**src/rtl/fetch_decode_latch_pkg.sv**
```systemverilog
// Shared definitions for the fetch stage: PC width, NOP encoding and fetch FSM states.
package fetch_decode_latch_pkg;

  localparam int unsigned PC_W = 16;
  localparam int unsigned CNT_W = 3;
  localparam logic [PC_W-1:0] NOP_INSTR_DEF = 16'h0800;

  typedef enum logic [1:0] {
    ST_RUN   = 2'd0,
    ST_STALL = 2'd1,
    ST_HALT  = 2'd2
  } fetch_state_e;

endpackage

```
**src/rtl/fetch_decode_latch_if.sv**
```systemverilog
// Fetch/decode boundary bus: hazard/redirect inputs in, PC and IF/ID latch out.
interface fetch_decode_latch_if;
  import fetch_decode_latch_pkg::*;

  logic            insert_nop;
  logic            br_taken;
  logic [PC_W-1:0] br_target;
  logic            halt_dec;
  logic [PC_W-1:0] instr_in;
  logic [PC_W-1:0] pc_out;
  logic [PC_W-1:0] if_id_instr;
  logic [PC_W-1:0] if_id_pc_plus2;
  logic            if_id_valid;
  logic            id_ex_bubble;
  logic            halted;

  modport master (
    output insert_nop, br_taken, br_target, halt_dec, instr_in,
    input  pc_out, if_id_instr, if_id_pc_plus2, if_id_valid, id_ex_bubble, halted
  );

  modport slave (
    input  insert_nop, br_taken, br_target, halt_dec, instr_in,
    output pc_out, if_id_instr, if_id_pc_plus2, if_id_valid, id_ex_bubble, halted
  );

endinterface

```
**src/rtl/fetch_decode_latch_stall_counter.sv**
```systemverilog
// 3-bit loadable down-counter that sequences the fetch stall; saturates at zero.
module stall_counter
  import fetch_decode_latch_pkg::*;
(
  input  logic             clk,
  input  logic             rst,
  input  logic             load,
  input  logic [CNT_W-1:0] load_val,
  input  logic             dec,
  output logic [CNT_W-1:0] count,
  output logic             zero
);

  logic [CNT_W-1:0] cnt;

  always_ff @(posedge clk or posedge rst) begin
    if (rst) begin
      cnt <= '0;
    end else if (load) begin
      cnt <= load_val;
    end else if (dec && (cnt != '0)) begin
      cnt <= cnt - CNT_W'(1);
    end
  end

  assign count = cnt;
  assign zero  = (cnt == '0);

endmodule

```
**src/rtl/fetch_decode_latch.sv**
```systemverilog
// Fetch PC register and IF/ID latch with hazard stall stretching, redirect flush and HALT freeze.
module fetch_decode_latch
  import fetch_decode_latch_pkg::*;
#(
  parameter int unsigned     STALL_CYCLES = 3,
  parameter logic [PC_W-1:0] RESET_PC     = 16'h0000,
  parameter logic [PC_W-1:0] NOP_INSTR    = NOP_INSTR_DEF
) (
  input logic                 clk,
  input logic                 rst,
  fetch_decode_latch_if.slave bus
);

  localparam logic [CNT_W-1:0] RELOAD = CNT_W'(STALL_CYCLES - 1);

  fetch_state_e     state;
  logic [PC_W-1:0]  pc;
  logic [PC_W-1:0]  pc_plus2;
  logic [PC_W-1:0]  ifid_instr;
  logic [PC_W-1:0]  ifid_pc2;
  logic             ifid_valid;
  logic             halted_q;
  logic             bubble;
  logic             cnt_load;
  logic             cnt_dec;
  logic [CNT_W-1:0] cnt_val;
  logic [CNT_W-1:0] cnt;
  logic             cnt_zero;
  logic             stall_done;

  assign pc_plus2 = pc + PC_W'(2);
  // STALL lasts STALL_CYCLES-1 cycles after the pulse cycle, so leave when the count is about to hit zero.
  assign stall_done = cnt_zero || (cnt == CNT_W'(1));

  always_comb begin
    bubble   = 1'b0;
    cnt_load = 1'b0;
    cnt_dec  = 1'b0;
    cnt_val  = RELOAD;
    if (state != ST_HALT) begin
      if (bus.halt_dec || bus.br_taken) begin
        cnt_load = 1'b1;
        cnt_val  = '0;
      end else if (bus.insert_nop) begin
        bubble   = 1'b1;
        cnt_load = 1'b1;
      end else if (state == ST_STALL) begin
        bubble  = 1'b1;
        cnt_dec = 1'b1;
      end
    end
  end

  stall_counter u_stall_counter (
    .clk      (clk),
    .rst      (rst),
    .load     (cnt_load),
    .load_val (cnt_val),
    .dec      (cnt_dec),
    .count    (cnt),
    .zero     (cnt_zero)
  );

  always_ff @(posedge clk or posedge rst) begin
    if (rst) begin
      state      <= ST_RUN;
      pc         <= RESET_PC;
      ifid_instr <= NOP_INSTR;
      ifid_pc2   <= '0;
      ifid_valid <= 1'b0;
      halted_q   <= 1'b0;
    end else begin
      case (state)
        ST_RUN, ST_STALL: begin
          if (bus.halt_dec) begin
            state      <= ST_HALT;
            halted_q   <= 1'b1;
            ifid_instr <= NOP_INSTR;
            ifid_pc2   <= '0;
            ifid_valid <= 1'b0;
          end else if (bus.br_taken) begin
            state      <= ST_RUN;
            pc         <= bus.br_target;
            ifid_instr <= NOP_INSTR;
            ifid_pc2   <= '0;
            ifid_valid <= 1'b0;
          end else if (bus.insert_nop) begin
            state <= (STALL_CYCLES > 1) ? ST_STALL : ST_RUN;
          end else if (state == ST_STALL) begin
            if (stall_done) state <= ST_RUN;
          end else begin
            pc         <= pc_plus2;
            ifid_instr <= bus.instr_in;
            ifid_pc2   <= pc_plus2;
            ifid_valid <= 1'b1;
          end
        end
        ST_HALT: ;
        default: state <= ST_RUN;
      endcase
    end
  end

  assign bus.pc_out         = pc;
  assign bus.if_id_instr    = ifid_instr;
  assign bus.if_id_pc_plus2 = ifid_pc2;
  assign bus.if_id_valid    = ifid_valid;
  assign bus.id_ex_bubble   = bubble;
  assign bus.halted         = halted_q;

endmodule

```
**src/flat_wrapper.sv**
```systemverilog
// flat-port wrapper written by rule: the top's interface ports become plain ports
module fetch_decode_latch_flat import fetch_decode_latch_pkg::*;
#(
  parameter int unsigned     STALL_CYCLES = 3,
  parameter logic [PC_W-1:0] RESET_PC     = 16'h0000,
  parameter logic [PC_W-1:0] NOP_INSTR    = NOP_INSTR_DEF
)
  (clk, rst, bus_insert_nop, bus_br_taken, bus_br_target, bus_halt_dec, bus_instr_in, bus_pc_out, bus_if_id_instr, bus_if_id_pc_plus2, bus_if_id_valid, bus_id_ex_bubble, bus_halted);
  fetch_decode_latch_if bus_i ();
  input logic clk;
  input logic rst;
  input wire logic [$bits(bus_i.insert_nop)-1:0] bus_insert_nop;
  input wire logic [$bits(bus_i.br_taken)-1:0] bus_br_taken;
  input wire logic [$bits(bus_i.br_target)-1:0] bus_br_target;
  input wire logic [$bits(bus_i.halt_dec)-1:0] bus_halt_dec;
  input wire logic [$bits(bus_i.instr_in)-1:0] bus_instr_in;
  output wire logic [$bits(bus_i.pc_out)-1:0] bus_pc_out;
  output wire logic [$bits(bus_i.if_id_instr)-1:0] bus_if_id_instr;
  output wire logic [$bits(bus_i.if_id_pc_plus2)-1:0] bus_if_id_pc_plus2;
  output wire logic [$bits(bus_i.if_id_valid)-1:0] bus_if_id_valid;
  output wire logic [$bits(bus_i.id_ex_bubble)-1:0] bus_id_ex_bubble;
  output wire logic [$bits(bus_i.halted)-1:0] bus_halted;
  assign bus_i.insert_nop = bus_insert_nop;
  assign bus_i.br_taken = bus_br_taken;
  assign bus_i.br_target = bus_br_target;
  assign bus_i.halt_dec = bus_halt_dec;
  assign bus_i.instr_in = bus_instr_in;
  assign bus_pc_out = bus_i.pc_out;
  assign bus_if_id_instr = bus_i.if_id_instr;
  assign bus_if_id_pc_plus2 = bus_i.if_id_pc_plus2;
  assign bus_if_id_valid = bus_i.if_id_valid;
  assign bus_id_ex_bubble = bus_i.id_ex_bubble;
  assign bus_halted = bus_i.halted;
  fetch_decode_latch #(.STALL_CYCLES(STALL_CYCLES), .RESET_PC(RESET_PC), .NOP_INSTR(NOP_INSTR)) u_core (.clk(clk), .rst(rst), .bus(bus_i));
endmodule
```
**config.mk**
```make
export PLATFORM = asap7
export DESIGN_NAME = fetch_decode_latch_flat
export DESIGN_NICKNAME = d
export VERILOG_FILES = /design/src/rtl/fetch_decode_latch_pkg.sv /design/src/rtl/fetch_decode_latch_if.sv /design/src/rtl/fetch_decode_latch_stall_counter.sv /design/src/rtl/fetch_decode_latch.sv /design/src/flat_wrapper.sv
export SDC_FILE = /design/constraint.sdc
export NUM_CORES = 1
export LEC_CHECK = 0
export BUFFER_PORTS_ARGS = -buffer_cell BUFx2_ASAP7_75t_R
export CAP_MARGIN = 20
export CORE_ASPECT_RATIO = 0.6
export CORE_UTILIZATION = 55
export CORNER = BC
export CTS_BUF_LIST = BUFx4_ASAP7_75t_R BUFx8_ASAP7_75t_R
export DETAILED_ROUTE_END_ITERATION = 8
export PLACE_DENSITY = 0.84
export SYNTH_ARGS = -nofsm -noshare
export SYNTH_HDL_FRONTEND = slang
export SYNTH_SLANG_ARGS = --single-unit
```
**constraint.sdc**
```tcl
# times in ps, capacitances in fF
create_clock -name clk -period 410 [get_ports clk]
set_input_delay 41 -clock clk [delete_from_list [all_inputs] [get_ports clk]]
set_output_delay 41 -clock clk [all_outputs]
set_load 5 [all_outputs]
```
==> run metrics <==
number of global-route vias before repair about 2.8k; Reg clk slew, reported paths roughly 23 ps; Startpoint Class register; M3 wire len 372 um; max_cap viols 0; Overflow after GRT 0; FF-to-FF path depth 5; required time worst endpoint roughly 450 ps; Skew-Pair Late Insertion Delay 45 ps; syn avg cell area around 0.14 um^2; Arr. time, crit path between 200 and 300 ps; first-pass GRT wire length between 1000 and 1500 um; Die ar. approximately 110 um^2; Initial Utilization 0.571; min cycle time layout 247 ps; prevailing post-synth register cell DFFASRHQNx1; post-detail-place hpwl 634 um; WL M2 between 300 and 400 um; post-synthesis sequential area ratio 0.507; clk sinks between 50 and 60; WL final roughly 850 um; RSZ-0062 raised after global routing false; root buffer cell BUFx4; port bufs 87; largest net degree at the start of global routing 34; cell with the most instances after synthesis INVx1; area of the mapped netlist roughly 40 um^2; PostCTS Resize Cnt 0; CTS tree done; Core Util, Final 0.704; Worst setup EP type register; Setup CP Type reg -> reg; Power, Total roughly 0.0009 W; worst slew pin tran between 150 and 200 ps; First DRT Iteration DRCs 130; core area slightly above 70 um^2; Routed Antenna Nets 0; Post-Place Setup Slack 155 ps; CTS Buf Count 5; YS warnings 1; Overall Global Routing Usage 0.0905; share of layout cells above drive strength 1 0.293; number of slew-limit violations in the final report 0; IO Pins between 80 and 90; Final Setup Violations 0; Longest Clk Path Bufs 2; FILL cells 386; Final WS setup approximately 160 ps; placed cell areas roughly 50 um^2; ant diodes 0; ys async rst share 1.00; synth top area cells DFFASRHQNx1, AO32x1, INVx1; row count 24; Worst VDD drop between 6 and 7 mV; Final period util 0.603; Final TNS setup 0 ps; nets@finish between 400 and 500; Avg WL per Cell 1.80 um; final hold violation count 0; Reg-to-Reg Start u_core.bus.pc_out[1]$_DFFE_PP0P_; vias between 3k and 4k; CP max FO 9; die width ~13 um; TritonRoute pass-1 iters 4; Pwr Density approximately 17000 nW/um^2; chip height 8.70 um; leakage around 23 nW; crit path from u_core.bus.pc_out[1]$_DFFE_PP0P_; Reg-to-Reg End u_core.bus.if_id_pc_plus2[15]$_DFFE_PP0P_; type of the worst min-delay path in -> reg; drt via density around 6.8; f_max 4.04 GHz; Unique masters post-synth 32; r2r setup slk ~160 ps; Mapped Cells 290; clk_skew about 3.5 ps; FF+latch count, synth 55; run status complete, no violations; hold path start bus_instr_in[11]; Post-CTS Hold Buffers 0; H-Tree Depth 2; routability cong. around 0.55; top cells by count, synth INVx1, DFFASRHQNx1, AO32x1, AO21x1, NAND2x1; drt drc 0; setup bufs post-CTS 0; normalized max-slew margin 0.511; final instance area 50.8 um^2; Synth top area share 0.507; Worst Setup EP u_core.bus.if_id_pc_plus2[15]$_DFFE_PP0P_; DR WL M4 118 um; largest area contributor in the netlist DFFASRHQNx1; Layout area overhead 23.4%
-- worst min path at each step --
| stage | endpoint | depth (start not counted) | slack (ps) |
|---|---|---|---|
| after CTS | u_core.bus.if_id_instr[11]$_DFFE_PP1P_ | 3 | 6 |
| after global placement | u_core.bus.if_id_instr[11]$_DFFE_PP1P_ | 1 | 40 |
| after floorplan | u_core.bus.if_id_instr[11]$_DFFE_PP1P_ | 1 | 39 |
| after detailed placement | u_core.bus.if_id_instr[11]$_DFFE_PP1P_ | 1 | 41 |
| final | u_core.bus.if_id_instr[11]$_DFFE_PP1P_ | 3 | 5 |
| after global routing | u_core.bus.if_id_instr[11]$_DFFE_PP1P_ | 3 | 5 |
-- through the flow --
step	std cells	hold slack (ps)
6_report	471	5.34
5_1_grt	471	5.42
4_1_cts	471	5.78
3_5_place_dp	463	40.8
3_3_place_gp	463	40.3
2_1_floorplan	344	39.1
-- logic make-up after synthesis --
| logic type | after synthesis | synth area share |
|---|---|---|
| AOI/OAI and AO/OA | 85 | 0.227 |
| xor gates and xnor gates | 4 | 0.0163 |
| adders and majority gates | 1 | 0.00319 |
| buffers and inverters | 79 | 0.100 |
| DFF | 55 | 0.507 |
| other | 1 | 0.00106 |
| and+or+nand+nor | 65 | 0.146 |
-- state kept, by name (all words and copies together) (netlist names) --
| name | flops |
|---|---|
| u_core.bus.if_id_instr | 16 |
| u_core.bus.if_id_pc_plus2 | 16 |
| u_core.bus.pc_out | 16 |
| u_core.u_stall_counter.count | 3 |
| u_core.state | 2 |
| u_core.bus.halted | 1 |
| u_core.bus.if_id_valid | 1 |
-- layout make-up --
type,count,area (um^2),share of cell area
clock buffer,6,0.612,0.0121
clock inverter,2,0.146,0.00287
inverter,61,2.67,0.0526
multi-input combinational,155,16.1,0.317
sequential,55,20.8,0.411
tap,48,1.40,0.0276
tie,55,2.41,0.0474
timing repair buffer,89,6.58,0.130
-- worst max-delay path: stages, from the launching register on --
cell and delay (ps):
DFFASRHQNx1 63, OR5x1 55, OR3x2 41, OR4x2 39, XNOR2x1 17, AO32x1 23
-- metal layers --
metal	vias up	track usage	part of all wire
M1	1204	-	-
M4	56	0.0332	0.14
M2	1669	0.229	0.38
M7	-	0	0
M6	0	0	0
M5	0	0.0299	0.045
M3	279	0.156	0.44
-- layout by cell type (no fill, tap or decap), types with 4 or more instances in the layout --
cell	Yosys	layout
DFFASRHQNx1	55	55
AO32x1	33	33
NOR2x1	7	7
INVx1	61	61
OR2x2	4	4
AND2x2	5	5
OA211x2	5	5
BUFx2	16	87
OR3x1	11	11
TIEHIx1	1	55
OAI21x1	4	4
BUFx4	0	6
AO22x1	8	8
AND3x1	9	9
AO21x1	26	26
NAND2x1	17	17
-- where the power goes --
part / leakage, nW / total (W) / switching, W / internal [W]
combinational: 16.7 / 0.000441 / 0.000272 / 0.000170
sequential: 5.89 / 0.000331 / 0.0000556 / 0.000276
clock: 0.554 / 0.000102 / 0.0000637 / 0.0000380
total: 23.2 / 0.000874 / 0.000391 / 0.000483
(Power assumes the default switching activity.)
